===== src/rtl/shift_result_display_if.sv =====
// Valid/ready handshake bundle between the barrel shifter stage and the result display.
// W is the shifted word width and must match 2**N of the attached display.
interface shift_result_display_if #(
   parameter int W = 8
);
   logic [W-1:0] data_in;
   logic         lr_in;
   logic         data_valid;
   logic         data_ready;

   modport master (
      output data_in,
      output lr_in,
      output data_valid,
      input  data_ready
   );

   modport slave (
      input  data_in,
      input  lr_in,
      input  data_valid,
      output data_ready
   );
endinterface


===== src/rtl/shift_result_display.sv =====
// Captures a shifted word plus its direction flag, then scans it as hex onto a 4-digit
// active-low seven-segment display. Optional: SHIFT_DISPLAY_LZ_BLANK_EN blanks leading zeros.
//
// state   | meaning
// S_READY | data_ready=1, next data_valid captures the word
// S_HOLD  | data_ready=0, keeps the word on display until the next frame_end
module shift_result_display #(
   parameter int N        = 3,
   parameter int SCAN_DIV = 100000
) (
   input  logic                  i_clk,
   input  logic                  i_rst,
   shift_result_display_if.slave bus,
   output logic [3:0]            o_an,
   output logic [6:0]            o_seg,
   output logic                  o_dp
);

   localparam int W      = 2**N;
   localparam int DIGITS = W / 4;
   localparam int PW     = (SCAN_DIV > 1) ? $clog2(SCAN_DIV) : 1;

   typedef enum logic {
      S_READY = 1'b0,
      S_HOLD  = 1'b1
   } state_t;

   state_t         r_state;
   state_t         w_state_nxt;
   logic           w_capture;

   logic [PW-1:0]  r_presc;
   logic [1:0]     r_idx;
   logic           r_upd;
   logic           w_tick;
   logic           w_frame_end;

   logic [W-1:0]   r_disp;
   logic           r_lr;

   logic [3:0]     w_nib;
   logic           w_show;
   logic [3:0]     w_an;
   logic [6:0]     w_seg;
   logic           w_dp;

   function automatic logic [6:0] hex_font(input logic [3:0] nib);
      logic [6:0] f;
      case (nib)
         4'h0:    f = 7'b1000000;
         4'h1:    f = 7'b1111001;
         4'h2:    f = 7'b0100100;
         4'h3:    f = 7'b0110000;
         4'h4:    f = 7'b0011001;
         4'h5:    f = 7'b0010010;
         4'h6:    f = 7'b0000010;
         4'h7:    f = 7'b1111000;
         4'h8:    f = 7'b0000000;
         4'h9:    f = 7'b0010000;
         4'hA:    f = 7'b0001000;
         4'hB:    f = 7'b0000011;
         4'hC:    f = 7'b1000110;
         4'hD:    f = 7'b0100001;
         4'hE:    f = 7'b0000110;
         default: f = 7'b0001110;
      endcase
      return f;
   endfunction

   // Slot scan: always four slots per frame, even when fewer digits are driven.
   assign w_tick      = (r_presc == PW'(SCAN_DIV - 1));
   assign w_frame_end = w_tick && (r_idx == 2'd3);

   always_ff @(posedge i_clk or posedge i_rst) begin
      if (i_rst) begin
         r_presc <= '0;
         r_idx   <= 2'd0;
         r_upd   <= 1'b1;
      end else begin
         r_presc <= w_tick ? '0 : r_presc + 1'b1;
         if (w_tick) begin
            r_idx <= r_idx + 2'd1;
         end
         r_upd <= w_tick;
      end
   end

   always_ff @(posedge i_clk or posedge i_rst) begin
      if (i_rst) begin
         r_state <= S_READY;
      end else begin
         r_state <= w_state_nxt;
      end
   end

   always_comb begin
      w_state_nxt = r_state;
      w_capture   = 1'b0;
      case (r_state)
         S_READY: begin
            if (bus.data_valid) begin
               w_capture   = 1'b1;
               w_state_nxt = S_HOLD;
            end
         end
         S_HOLD: begin
            if (w_frame_end) begin
               w_state_nxt = S_READY;
            end
         end
         default: w_state_nxt = S_READY;
      endcase
   end

   assign bus.data_ready = (r_state == S_READY);

   always_ff @(posedge i_clk or posedge i_rst) begin
      if (i_rst) begin
         r_disp <= '0;
         r_lr   <= 1'b0;
      end else if (w_capture) begin
         r_disp <= bus.data_in;
         r_lr   <= bus.lr_in;
      end
   end

   always_comb begin
      w_nib  = 4'(r_disp >> {r_idx, 2'b00});
      w_show = ({1'b0, r_idx} < 3'(DIGITS));
`ifdef SHIFT_DISPLAY_LZ_BLANK_EN
      if ((r_idx != 2'd0) && ((r_disp >> {r_idx, 2'b00}) == '0)) begin
         w_show = 1'b0;
      end
`else
`endif
      w_an  = w_show ? ~(4'b0001 << r_idx) : 4'b1111;
      w_seg = w_show ? hex_font(w_nib) : 7'b1111111;
      w_dp  = !((r_idx == 2'd0) && r_lr);
   end

   // Outputs refresh only once per slot, so a capture never tears a digit mid-slot.
   always_ff @(posedge i_clk or posedge i_rst) begin
      if (i_rst) begin
         o_an  <= 4'b1111;
         o_seg <= 7'b1111111;
         o_dp  <= 1'b1;
      end else if (r_upd) begin
         o_an  <= w_an;
         o_seg <= w_seg;
         o_dp  <= w_dp;
      end
   end

endmodule


===== src/flat_wrapper.sv =====
// flat-port wrapper written by rule: the top's interface ports become plain ports
module shift_result_display_flat 
#(
   parameter int N        = 3,
   parameter int SCAN_DIV = 100000
)
  (i_clk, i_rst, o_an, o_seg, o_dp, bus_data_in, bus_lr_in, bus_data_valid, bus_data_ready);
  shift_result_display_if #(.W(8)) bus_i ();
  input  logic i_clk;
  input  logic i_rst;
  output logic [3:0] o_an;
  output logic [6:0] o_seg;
  output logic o_dp;
  input wire logic [$bits(bus_i.data_in)-1:0] bus_data_in;
  input wire logic [$bits(bus_i.lr_in)-1:0] bus_lr_in;
  input wire logic [$bits(bus_i.data_valid)-1:0] bus_data_valid;
  output wire logic [$bits(bus_i.data_ready)-1:0] bus_data_ready;
  assign bus_i.data_in = bus_data_in;
  assign bus_i.lr_in = bus_lr_in;
  assign bus_i.data_valid = bus_data_valid;
  assign bus_data_ready = bus_i.data_ready;
  shift_result_display #(.N(N), .SCAN_DIV(SCAN_DIV)) u_core (.i_clk(i_clk), .i_rst(i_rst), .bus(bus_i), .o_an(o_an), .o_seg(o_seg), .o_dp(o_dp));
endmodule

===== config.mk =====
export PLATFORM = asap7
export DESIGN_NAME = shift_result_display_flat
export DESIGN_NICKNAME = d
export VERILOG_FILES = /design/src/rtl/shift_result_display_if.sv /design/src/rtl/shift_result_display.sv /design/src/flat_wrapper.sv
export SDC_FILE = /design/constraint.sdc
export NUM_CORES = 1
export LEC_CHECK = 0
export ABC_AREA = 1
export BUFFER_PORTS_ARGS = -buffer_cell BUFx2_ASAP7_75t_R
export CORE_UTILIZATION = 45
export CORNER = WC
export DETAILED_ROUTE_END_ITERATION = 10
export PLACE_DENSITY = 0.67
export SLEW_MARGIN = 20
export SYNTH_ARGS = -nofsm -noshare
export SYNTH_HDL_FRONTEND = slang
export SYNTH_SLANG_ARGS = --single-unit

===== constraint.sdc =====
# times in ps, capacitances in fF
create_clock -name i_clk -period 400 [get_ports i_clk]
set_clock_uncertainty 10 [all_clocks]
set_input_delay 60 -clock i_clk [delete_from_list [all_inputs] [get_ports i_clk]]
set_output_delay 60 -clock i_clk [all_outputs]
set_load 1 [all_outputs]

# Word-level counts from Yosys, hierarchy flattened
# Memory sizes are Yosys's and may differ from the RTL's.
# Cells that the tools add are included.
totals:
  register_bits: 42
  romBits: 112
  in_bits: 12
  out_inout_bits: 13
  wordCells: 30
  memories: 1
memory_table:
  columns: ["memory", "words", "width", "read_ports", "rd_ports_with_merged_regs", "wr", "line", "rtl"]
  rows:
  - ["(name not given)", 16, 7, 1, 0, 0, "shift_result_display.sv:49", "case (nib)"]
op_classes:
  n_addsub: 2
  order_cmp: 1
  eq_ne: 2
  shifts: 2
  n_mux: 7
  n_bitwise: 2
  reduce_logical: 4
op_table:
  columns: ["op", "count"]
  rows:
  - ["17-bit by 1-bit adder with 17-bit output (second input constant)", 1]
  - ["17-bit == test (second input constant)", 1]
  - ["17-bit 2-to-1 mux", 1]
  - ["8-bit by 4-bit >> shifter with 4-bit output", 1]
  - ["7-bit 2-to-1 mux", 1]
  - ["4-bit 2-to-1 mux", 1]
  - ["4-bit inverter", 1]
  - ["1-bit by 2-bit left shift with 4-bit output (first input constant)", 1]
  - ["1-bit 2-to-1 mux", 3]
  - ["2-bit by 1-bit adder with 2-bit output (second input constant)", 1]
  - ["2-bit == test (second input constant)", 1]
  - ["1-bit logical AND", 2]
  - ["2-bit logical NOT", 1]
  - ["2-bit < comparator (second input constant)", 1]
  - ["1-bit case mux with 2 select lines", 1]
  - ["1-bit logical NOT", 1]
  - ["1-bit inverter", 1]

# Logic depth before layout (Yosys ltp)
# Gate-level depths: netlist of the first run.
depth:
  word_depth: 4
  mapped_depth: 8
  depth_no_buf: 7

# Worst setup path after synthesis of the first run
# No wires, ideal clock.
synth_timing:
  kind: "reg-to-reg"
  start: "register u_core.r_idx[0]"
  end: "register u_core.o_seg[5]"
  setup_ps: 38.4
  t_arrival_ps: 354.4
  required_time_ps: 351.6
  path_slack_ps: -2.8
  path_stages_with_launch: 8
  path_buffers: 1
  path_cell_list: "DFFASRHQNx1 -> BUFx12f -> AND2x4 -> AOI22x1 -> INVx4 -> NAND2x1 -> OAI21x1 -> AOI21x1"
synth_between:
  elab_chain_len: 3
synth_lines:
  columns: ["item", "line", "rtl"]
  rows:
  - ["from (decl)", "shift_result_display.sv:33", "logic [1:0] r_idx;"]
  - ["from (signal assigned)", "shift_result_display.sv:82", "r_idx <= r_idx + 2'd1;"]
  - ["8-bit by 4-bit >> shifter with 4-bit output", "shift_result_display.sv:128", "w_nib = 4'(r_disp >> {r_idx, 2'b00});"]
  - ["memory 16 x 7 bit", null, null]
  - ["7-bit 2-to-1 mux *", "shift_result_display.sv:137", "w_seg = w_show ? hex_font(w_nib) : 7'b1111111;"]
  - ["to (signal assigned)", "shift_result_display.sv:149", "o_seg <= w_seg;"]
  - ["to (decl)", "shift_result_display.sv:15", "output logic [6:0] o_seg,"]
# Mark *: on every way between the ends. The rest lies on a longest branch, timed or not.
# A chain may end at the register's enable or synchronous reset.

# Worst setup path in the final report of the first run
layout_timing:
  start: "register u_core.r_idx[0]"
  end: "register u_core.o_seg[6]"
# Same word-level chain as after synthesis.

==> results of run 1 <==
## metal layers
metal  global-route usage  wire (um)  vias up
M7                      0          0        -
M1                      -          -      997
M2                 0.1488        257     1377
M3                 0.1173        280       88
M4                0.02140         34       14
M6                      0          0        0
M5                0.01771         12        0
## metrics by stage
| step | setup slack [ps] | instances |
|---|---|---|
| finish | 2.559 | 429 |
| global route | -9.672 | 429 |
| CTS | -0.3609 | 418 |
| detailed placement | 0.7059 | 401 |
| global placement | 3.961 | 401 |
| floorplan | -2.783 | 296 |
## synthesized netlist by cell type (5+ instances only)
| cell type | instances | area, sq um |
|---|---|---|
| INVx1 | 39 | 1.706 |
| NAND2x1 | 16 | 1.400 |
| BUFx2 | 5 | 0.3645 |
| NAND3x1 | 9 | 1.443 |
| DFFASRHQNx1 | 40 | 15.16 |
| NOR2x1 | 31 | 2.712 |
| AND2x2 | 12 | 1.050 |
| AND3x1 | 15 | 1.312 |
| AND4x1 | 8 | 0.8165 |
| AO21x1 | 15 | 1.312 |
| XOR2x2 | 10 | 1.604 |
| OAI21x1 | 10 | 1.166 |
| AOI21x1 | 20 | 2.333 |
## what timing repair did
| item | 4_1_cts | 5_1_grt |
|---|---|---|
| hold endpoints to repair | 3 | 14 |
| setup buffers | 6 | 9 |
| pin swaps | 3 | 8 |
| setup endpoints to repair | 7 | 11 |
| hold buffers | 3 | 3 |
| gates resized for setup | 2 | 15 |
## registers in the layout, indices dropped and copies added (netlist names)
name	cells
u_core.r_upd	1
u_core.o_dp	1
u_core.r_state	1
u_core.o_an	2
u_core.o_seg	7
u_core.r_idx	2
u_core.r_presc	17
u_core.r_disp	8
u_core.r_lr	1
## critical path: cells and delay by family, from the launching register on
kind                   cells  cell delay (ps)
buffers and inverters      4              123
flip-flops                 1              117
AO/OA/AOI/OAI              3               76
AND/OR/NAND/NOR            2               39
## report_power, final
group | switching [mW] | total [mW] | leakage (nW) | internal [mW]
registers | 0 | 0.0548 | 80.9 | 0.0548
logic | 0.00466 | 0.00701 | 490 | 0.00186
clock network | 0.0301 | 0.0511 | 11.0 | 0.0210
total | 0.0347 | 0.113 | 582 | 0.0776
## worst max-delay path by stage
stage / from / endpoint / slack [ps] / depth (start not counted)
2_1_floorplan: u_core.r_idx[0]$_DFFE_PP0P_ / u_core.o_seg[5]$_DFFE_PP1P_ / -3 / 7
3_3_place_gp: u_core.r_idx[0]$_DFFE_PP0P_ / u_core.o_seg[3]$_DFFE_PP1P_ / 4 / 9
3_5_place_dp: u_core.r_idx[0]$_DFFE_PP0P_ / u_core.o_seg[3]$_DFFE_PP1P_ / 0.7 / 9
4_1_cts: u_core.r_idx[0]$_DFFE_PP0P_ / u_core.o_seg[6]$_DFFE_PP1P_ / -0.4 / 7
5_1_grt: u_core.r_idx[0]$_DFFE_PP0P_ / u_core.o_seg[6]$_DFFE_PP1P_ / -10 / 9
6_report: u_core.r_idx[0]$_DFFE_PP0P_ / u_core.o_seg[6]$_DFFE_PP1P_ / 3 / 9
## kinds of logic (layout without fill, tap and decap cells)
logic type	count (synthesis)	in the layout	synth area share
xor+xnor	11	11	0.04965
compound gates	51	51	0.1576
flops	40	40	0.4268
other cells	1	42	0.001231
fa+ha+maj	1	1	0.003693
simple gates	103	103	0.2856
buf+inv	48	117	0.07550
## layout make-up
| type | instances | area, sq um |
|---|---|---|
| fill | 424 | 31.26 |
| tie | 42 | 1.837 |
| inverter | 41 | 2.012 |
| sequential | 40 | 15.16 |
| timing repair buffer | 68 | 5.570 |
| multi-input combinational | 166 | 18.09 |
| tap | 64 | 1.866 |
| clock buffer | 7 | 0.6415 |
| clock inverter | 1 | 0.07290 |
==> impl_metrics.tcl, run 1 <==
set metrics [dict create \
    status "complete, no violations" \
    ys_ff_latch 40 \
    final_common_cell "BUFx2" \
    hold_viol_final 0 \
    vias_per_cell 5.772 \
    leakagePower_nw 581.7 \
    hold-path-cell-count 3 \
    dr_total_vias 2476 \
    regToRegStartpoint "u_core.r_idx[0]$_DFFE_PP0P_" \
    nNetsFinal 376 \
    design_area_sq_um 45.26 \
    power_density_nw_per_um2 2495 \
    layout-drive-gt1-share 0.3288 \
    ys_warn_count 1 \
    ys_types 28 \
    grt_pass1_wl_um 987 \
    finalSetupTns_ps 0 \
    crit_slowest_cell "DFFASRHQNx1" \
    criticalPathCategory "reg2reg" \
    final_antenna_net_count 0 \
    irDropWorstVdd_v 0.0009856 \
    clkSlewWorstSetupHoldPaths_ps 57 \
    grt_max_degree 25 \
    synth-main-ff-cell "DFFASRHQNx1" \
    post-route-period-util 0.9936 \
    syn_area_sq_um 35.53 \
    cts_tree "built" \
    drc_errors 0 \
    cts-root-buf "BUFx2" \
    final_max_slew_viol_count 0 \
    cpPeakStageDelay_ps 117 \
    cts_buffer_depth 2 \
    synth_seq_area_share 0.4268 \
    synth.avg_cell_area_sq_um 0.1393 \
    gp_congestion 0.5224 \
    final_cell_mix "BUFx2, TIEHIx1, DFFASRHQNx1, INVx1, NOR2x1" \
    die_area_sq_um 118.5 \
    drv_cap 0 \
    finalCriticalPeriod_ps 397.4 \
    crit_required_ps 440 \
    syn_inst 255 \
    power_uw 112.9 \
    hp-class "in2reg" \
    clock-sinks 40 \
    antenna_cells 0 \
    h-tree-depth 2 \
    portBuffers 22 \
    cp-end-kind "register" \
    start_kind "register" \
    die_h_um 10.89 \
    rr_worst_depth 9 \
    wl_per_cell_um 1.364 \
    hpwl_um 450.2 \
    crit_chain "BUFx6f -> NOR2x2 -> INVx2 -> AOI21x1 -> BUFx3 -> NAND3x2 -> INVx1 -> OAI21x1 -> AOI22x1" \
    cts_inserted_buffers 5 \
    core-area_sq_um 76.52 \
    insertion_delay_ps 82 \
    drtIter0Drc 50 \
    start_util 0.4644 \
    maxSlewHeadroom 0.4134 \
    firstDrtPassIters 3 \
    io_pins 25 \
    reg2reg_slack_ps 3 \
    grt_pass1_vias 2255 \
    grt_use_total 0.06216 \
    overflow 0 \
    arrival_ps 438 \
    hold_ws_ps 7.444 \
    setup_viol 0 \
    postSynth.asyncResetShare 1.000 \
    hold_start "bus_data_in[1]" \
    tightest_slew_ps 187.7 \
    reg2reg_to "u_core.o_seg[6]$_DFFE_PP1P_" \
    utilization 0.5915 \
    rows 32 \
    syn2layout_area_growth_pct 27.37 \
    fmax_mhz 2516 \
    worst-path-max-fanout 5 \
    whs_endpoint "u_core.r_disp[1]$_DFFE_PP0P_" \
    dieWidth_um 10.89 \
    place_area_sq_um 42.24 \
    rsz0062_at_grt "true" \
    wl_um 585 \
]
(Power assumes the default switching activity.)
==> run 2: changes to the inputs <==
--- a/config.mk
+++ b/config.mk
@@ -11,6 +11,7 @@
 export CORNER = WC
 export DETAILED_ROUTE_END_ITERATION = 10
 export PLACE_DENSITY = 0.67
+export SETUP_SLACK_MARGIN = 10.0
 export SLEW_MARGIN = 20
 export SYNTH_ARGS = -nofsm -noshare
 export SYNTH_HDL_FRONTEND = slang
==> impl_metrics.tcl, run 2 (synthesis results as in run 1) <==
set metrics [dict create \
    clkSlewWorstSetupHoldPaths_ps 54 \
    power_density_nw_per_um2 2471 \
    hold_viol_final 0 \
    nNetsFinal 367 \
    grt_max_degree 29 \
    crit_slowest_cell "DFFASRHQNx1" \
    fmax_mhz 2544 \
    io_pins 25 \
    largest_reg_flops 17 \
    leakagePower_nw 565.5 \
    die_area_sq_um 118.5 \
    hp-class "in2reg" \
    share_comb_of_total_power 0.060 \
    dr_total_vias 2448 \
    start_util 0.4644 \
    antenna_cells 0 \
    dp_cells 396 \
    cp-end-kind "register" \
    drv_cap 0 \
    switchingPower_uw 33.21 \
    insertion_delay_ps 80 \
    layout-drive-gt1-share 0.3174 \
    m3_length_um 273 \
    reg_top3 "u_core.r_presc (17), u_core.r_disp (8), u_core.o_seg (7)" \
    power_frac_seq 0.497 \
    cts_tree "built" \
    gp_congestion 0.5311 \
    portBuffers 22 \
    rsz0062_at_grt "true" \
    start_kind "register" \
    grt_pass1_wl_um 988 \
    core-area_sq_um 76.52 \
    cpPeakStageDelay_ps 114 \
    arrival_ps 436 \
    hpwl_um 448.5 \
    die_h_um 10.89 \
    final_antenna_net_count 0 \
    drtIter0Drc 33 \
    wl_um 582 \
    vias_per_cell 5.829 \
    finalCriticalPeriod_ps 393.1 \
    worst-path-max-fanout 6 \
    p_int_uw 76.65 \
    wl_m2_um 258 \
    final_common_cell "BUFx2" \
    tightest_slew_ps 211.7 \
    multi_input_area_sq_um 18.41 \
    crit_chain "BUFx6f -> NOR2x2 -> INVx1 -> AOI21x1 -> BUFx6f -> NAND2x1 -> NAND2x1 -> OA21x2 -> AOI21x1" \
    post-route-period-util 0.9827 \
    rows 32 \
    grt_pass1_vias 2196 \
    regArea_sq_um 15.16 \
    final_cell_mix "BUFx2, TIEHIx1, DFFASRHQNx1, INVx1, NOR2x1" \
    final_max_slew_viol_count 0 \
    clock-sinks 40 \
    crit_required_ps 443 \
    firstDrtPassIters 2 \
    criticalPathCategory "reg2reg" \
    maxSlewHeadroom 0.3385 \
    h-tree-depth 2 \
    setup_viol 0 \
    place_ws_ps -2.291 \
    p_sw_frac 0.3007 \
    n_fill_cell 414 \
    cts_buffer_depth 2 \
    drc_errors 0 \
    routed-wl-m4_um 34 \
    grt_use_total 0.06291 \
    cts_inserted_buffers 5 \
    irDropWorstVdd_v 0.0007983 \
    overflow 0 \
    largest_register "u_core.r_presc" \
    cts-root-buf "BUFx2" \
    pwr-share-clk 0.443 \
    dieWidth_um 10.89 \
    status "complete, no violations" \
    hold_ws_ps 7.030 \
    wl_per_cell_um 1.386 \
    syn2layout_area_growth_pct 25.77 \
    final_cells 420 \
    setup_ws_ps 6.902 \
]
-- run 2: cell count changes in the layout (fill, tap and decap cells not counted), moves of 2 or more --
cell,delta
AND2x4,+2
AND2x2,-2
BUFx6f,-2
BUFx2,-5
-- run 2: path summary, 6_finish.rpt --
path                                              from                           end  slack, ps  cells past startpoint
max                        u_core.r_idx[0]$_DFFE_PP0P_   u_core.o_seg[1]$_DFFE_PP1P_          7                      9
min                                     bus_data_in[7]  u_core.r_disp[7]$_DFFE_PP0P_          7                      3
max reg2reg                u_core.r_idx[0]$_DFFE_PP0P_   u_core.o_seg[1]$_DFFE_PP1P_          7                      9
min reg2reg                u_core.o_seg[4]$_DFFE_PP1P_   u_core.o_seg[4]$_DFFE_PP1P_         72                      1
max in group asynchronous                        i_rst  u_core.r_presc[16]$_DFF_PP0_        228                      3
min in group asynchronous                        i_rst   u_core.r_presc[1]$_DFF_PP0_         12                      2
-- run 2: critical path: cells and delay by family (launching register included) --
family | cells | cell delay [ps]
AOI/OAI and AO/OA | 3 | 77
buffers and inverters | 3 | 100
DFF | 1 | 114
and+or+nand+nor | 3 | 65
-- run 2: through the flow --
stage	instance area, sq um	setup TNS (ps)	total power, mW	util
after global routing	44.69	-31.33	0.1148	0.5840
after global placement	41.93	0	0.06291	0.5480
final	44.69	0	0.1104	0.5840
after detailed placement	41.93	-4.434	0.06296	0.5480
after CTS	43.96	0	0.1116	0.5745
after floorplan	37.46	-2.783	0.06100	-
-- run 2: layout make-up --
type | instances | share of cell area
Inverter | 41 | 0.04405
Timing Repair Buffer | 59 | 0.1064
Sequential cell | 40 | 0.3393
Multi-Input combinational cell | 166 | 0.4121
Tie cell | 42 | 0.04111
Tap cell | 64 | 0.04176
Clock buffer | 8 | 0.01533
-- run 2: metal layers --
metal,vias to the layer above,share of wire,global-route usage
M1,978,-,-
M2,1366,0.44,0.1526
M3,88,0.47,0.1165
M4,16,0.058,0.01939
M5,0,0.027,0.02083
M6,0,0,0
M7,-,0,0
-- run 2: what timing repair did --
| action | 4_1_cts | 5_1_grt |
|---|---|---|
| setup buffers | 10 | 3 |
| setup endpoints to repair | 11 | 17 |
| hold buffers | 3 | 0 |
| pin swaps | 8 | 7 |
| resized for setup | 7 | 10 |
| hold endpoints to repair | 3 | 0 |
-- run 2: power by group through the flow --
stage | Clock, mW | Combinational, mW | Sequential [mW]
2_1_floorplan | 0 | 0.00416 | 0.0568
3_3_place_gp | 0 | 0.00612 | 0.0568
3_5_place_dp | 0 | 0.00616 | 0.0568
4_1_cts | 0.0502 | 0.00658 | 0.0548
5_1_grt | 0.0527 | 0.00725 | 0.0549
6_report | 0.0489 | 0.00668 | 0.0548
==> run 3: changes to the inputs <==
--- a/config.mk
+++ b/config.mk
@@ -10,9 +10,10 @@
 export CORE_UTILIZATION = 45
 export CORNER = WC
 export DETAILED_ROUTE_END_ITERATION = 10
-export PLACE_DENSITY = 0.67
+export PLACE_DENSITY = 0.65
 export SETUP_SLACK_MARGIN = 10.0
 export SLEW_MARGIN = 20
 export SYNTH_ARGS = -nofsm -noshare
 export SYNTH_HDL_FRONTEND = slang
 export SYNTH_SLANG_ARGS = --single-unit
+export TNS_END_PERCENT = 30
==> constraint.sdc (replaced) <==
# times in ps, capacitances in fF
create_clock -name i_clk -period 365 [get_ports i_clk]
set_clock_uncertainty 10 [all_clocks]
set_input_delay 54.75 -clock i_clk [delete_from_list [all_inputs] [get_ports i_clk]]
set_output_delay 54.75 -clock i_clk [all_outputs]
set_load 1 [all_outputs]
==> impl_metrics.tcl, run 3 (synthesis results as in run 1) <==
set metrics [dict create \
    pwr-share-clk 0.445 \
    core-area_sq_um 76.52 \
    start_util 0.4644 \
    finalSetupTns_ps -344.4 \
    fmax_mhz 2534 \
    place_ws_ps -31.62 \
    start_kind "register" \
    hold-path-cell-count 3 \
    dp_cells 418 \
    insertion_delay_ps 80 \
    setup_viol 19 \
    crit_required_ps 407 \
    wl_per_cell_um 1.405 \
    antenna_cells 0 \
    final_common_cell "BUFx2" \
    arrival_ps 436 \
    layout-drive-gt1-share 0.3763 \
    largest_register "u_core.r_presc" \
    rows 32 \
    power_density_nw_per_um2 2623 \
    post-route-period-util 1.081 \
    rsz0062_at_grt "true" \
    drv_cap 0 \
    maxSlewHeadroom 0.4671 \
    irDropWorstVdd_v 0.001436 \
    power_uw 123.2 \
    violations "negative setup slack" \
    final_cell_mix "BUFx2, TIEHIx1, DFFASRHQNx1, INVx1, NOR2x1" \
    overflow 0 \
    largest_reg_flops 17 \
    leakagePower_nw 631.6 \
    final_max_slew_viol_count 0 \
    cp-end-kind "register" \
    cts-root-buf "BUFx2" \
    hp-class "in2reg" \
    nNetsFinal 392 \
    cts_buffer_depth 2 \
    wl_um 624 \
    hpwl_um 465.7 \
    gp_congestion 0.5468 \
    worst-path-max-fanout 5 \
    cts_tree "built" \
    grt_max_degree 23 \
    p_int_uw 83.76 \
    h-tree-depth 2 \
    power_frac_seq 0.488 \
    cts_inserted_buffers 5 \
    drc_errors 0 \
    final_antenna_net_count 0 \
    syn2layout_area_growth_pct 32.25 \
    portBuffers 22 \
    grt_pass1_wl_um 1064 \
    hold_ws_ps 11.84 \
    dieWidth_um 10.89 \
    hold_viol_final 0 \
    p_sw_frac 0.3152 \
    status "finished with violations" \
    grt_use_total 0.06698 \
    clkSlewWorstSetupHoldPaths_ps 58 \
    reg_top3 "u_core.r_presc (17), u_core.r_disp (8), u_core.o_seg (7)" \
    die_area_sq_um 118.5 \
    switchingPower_uw 38.85 \
    vias_per_cell 5.640 \
    io_pins 25 \
    firstDrtPassIters 3 \
    rr_worst_depth 9 \
    setup_ws_ps -29.65 \
    final_cells 444 \
    dr_total_vias 2504 \
    clock-sinks 40 \
    tightest_slew_ps 170.5 \
    place_area_sq_um 43.58 \
    finalCriticalPeriod_ps 394.6 \
    utilization 0.6141 \
    share_comb_of_total_power 0.068 \
    drtIter0Drc 65 \
    die_h_um 10.89 \
    design_area_sq_um 46.99 \
    criticalPathCategory "reg2reg" \
    grt_pass1_vias 2338 \
]
-- run 3: changes by cell type in the layout (fill, tap and decap cells not counted), moves of 3 or more --
cell	change
BUFx2	+11
BUFx3	+8
BUFx6f	+3
INVx1	-5
INVx2	+4
NOR2x1	-3
NOR2x2	+3
-- run 3: cell type report --
| class | count | area (sq um) |
|---|---|---|
| clock buffer | 6 | 0.5686 |
| clock inverter | 1 | 0.08748 |
| fill | 443 | 29.52 |
| inverter | 41 | 2.070 |
| multi-input combinational | 166 | 18.44 |
| sequential | 40 | 15.16 |
| tap | 64 | 1.866 |
| tie | 42 | 1.837 |
| timing repair buffer | 84 | 6.955 |
-- run 3: final timing paths --
kind	from	end	slack, ps
min reg2reg	u_core.o_seg[6]$_DFFE_PP1P_	u_core.o_seg[6]$_DFFE_PP1P_	72
min	bus_data_in[6]	u_core.r_disp[6]$_DFFE_PP0P_	12
min in group asynchronous	i_rst	u_core.r_presc[3]$_DFF_PP0_	20
max	u_core.r_idx[0]$_DFFE_PP0P_	u_core.o_seg[0]$_DFFE_PP1P_	-30
max reg2reg	u_core.r_idx[0]$_DFFE_PP0P_	u_core.o_seg[0]$_DFFE_PP1P_	-30
max in group asynchronous	i_rst	u_core.r_disp[5]$_DFFE_PP0P_	183
-- run 3: power groups by stage --
stage	Clock (mW)	Sequential, mW	Combinational (mW)
2_1_floorplan	0	0.0623	0.00453
3_3_place_gp	0	0.0622	0.00682
3_5_place_dp	0	0.0622	0.00684
4_1_cts	0.0555	0.0601	0.00744
5_1_grt	0.0580	0.0601	0.00904
6_report	0.0548	0.0601	0.00837
-- run 3: routing by layer --
metal,routed length [um],global-route usage
M6,0,0
M7,0,0
M2,267,0.1591
M4,34,0.01939
M5,13,0.01771
M3,309,0.1309
-- run 3: critical path, stage by stage, from the launching register on --
cell	delay [ps]
DFFASRHQNx1	123
BUFx3	44
NOR2x2	18
INVx2	14
AOI21x1	33
BUFx3	46
NAND3x2	18
AOI21x1	20
NOR2x1	21
AOI21x1	18
-- run 3: timing repair --
action	in CTS	in global routing
endpoints found under the setup margin	22	23
resized for setup	12	17
gates cloned	0	0
setup buffers	8	1
pin swaps	8	9
hold buffers	4	6
hold endpoints to repair	13	6
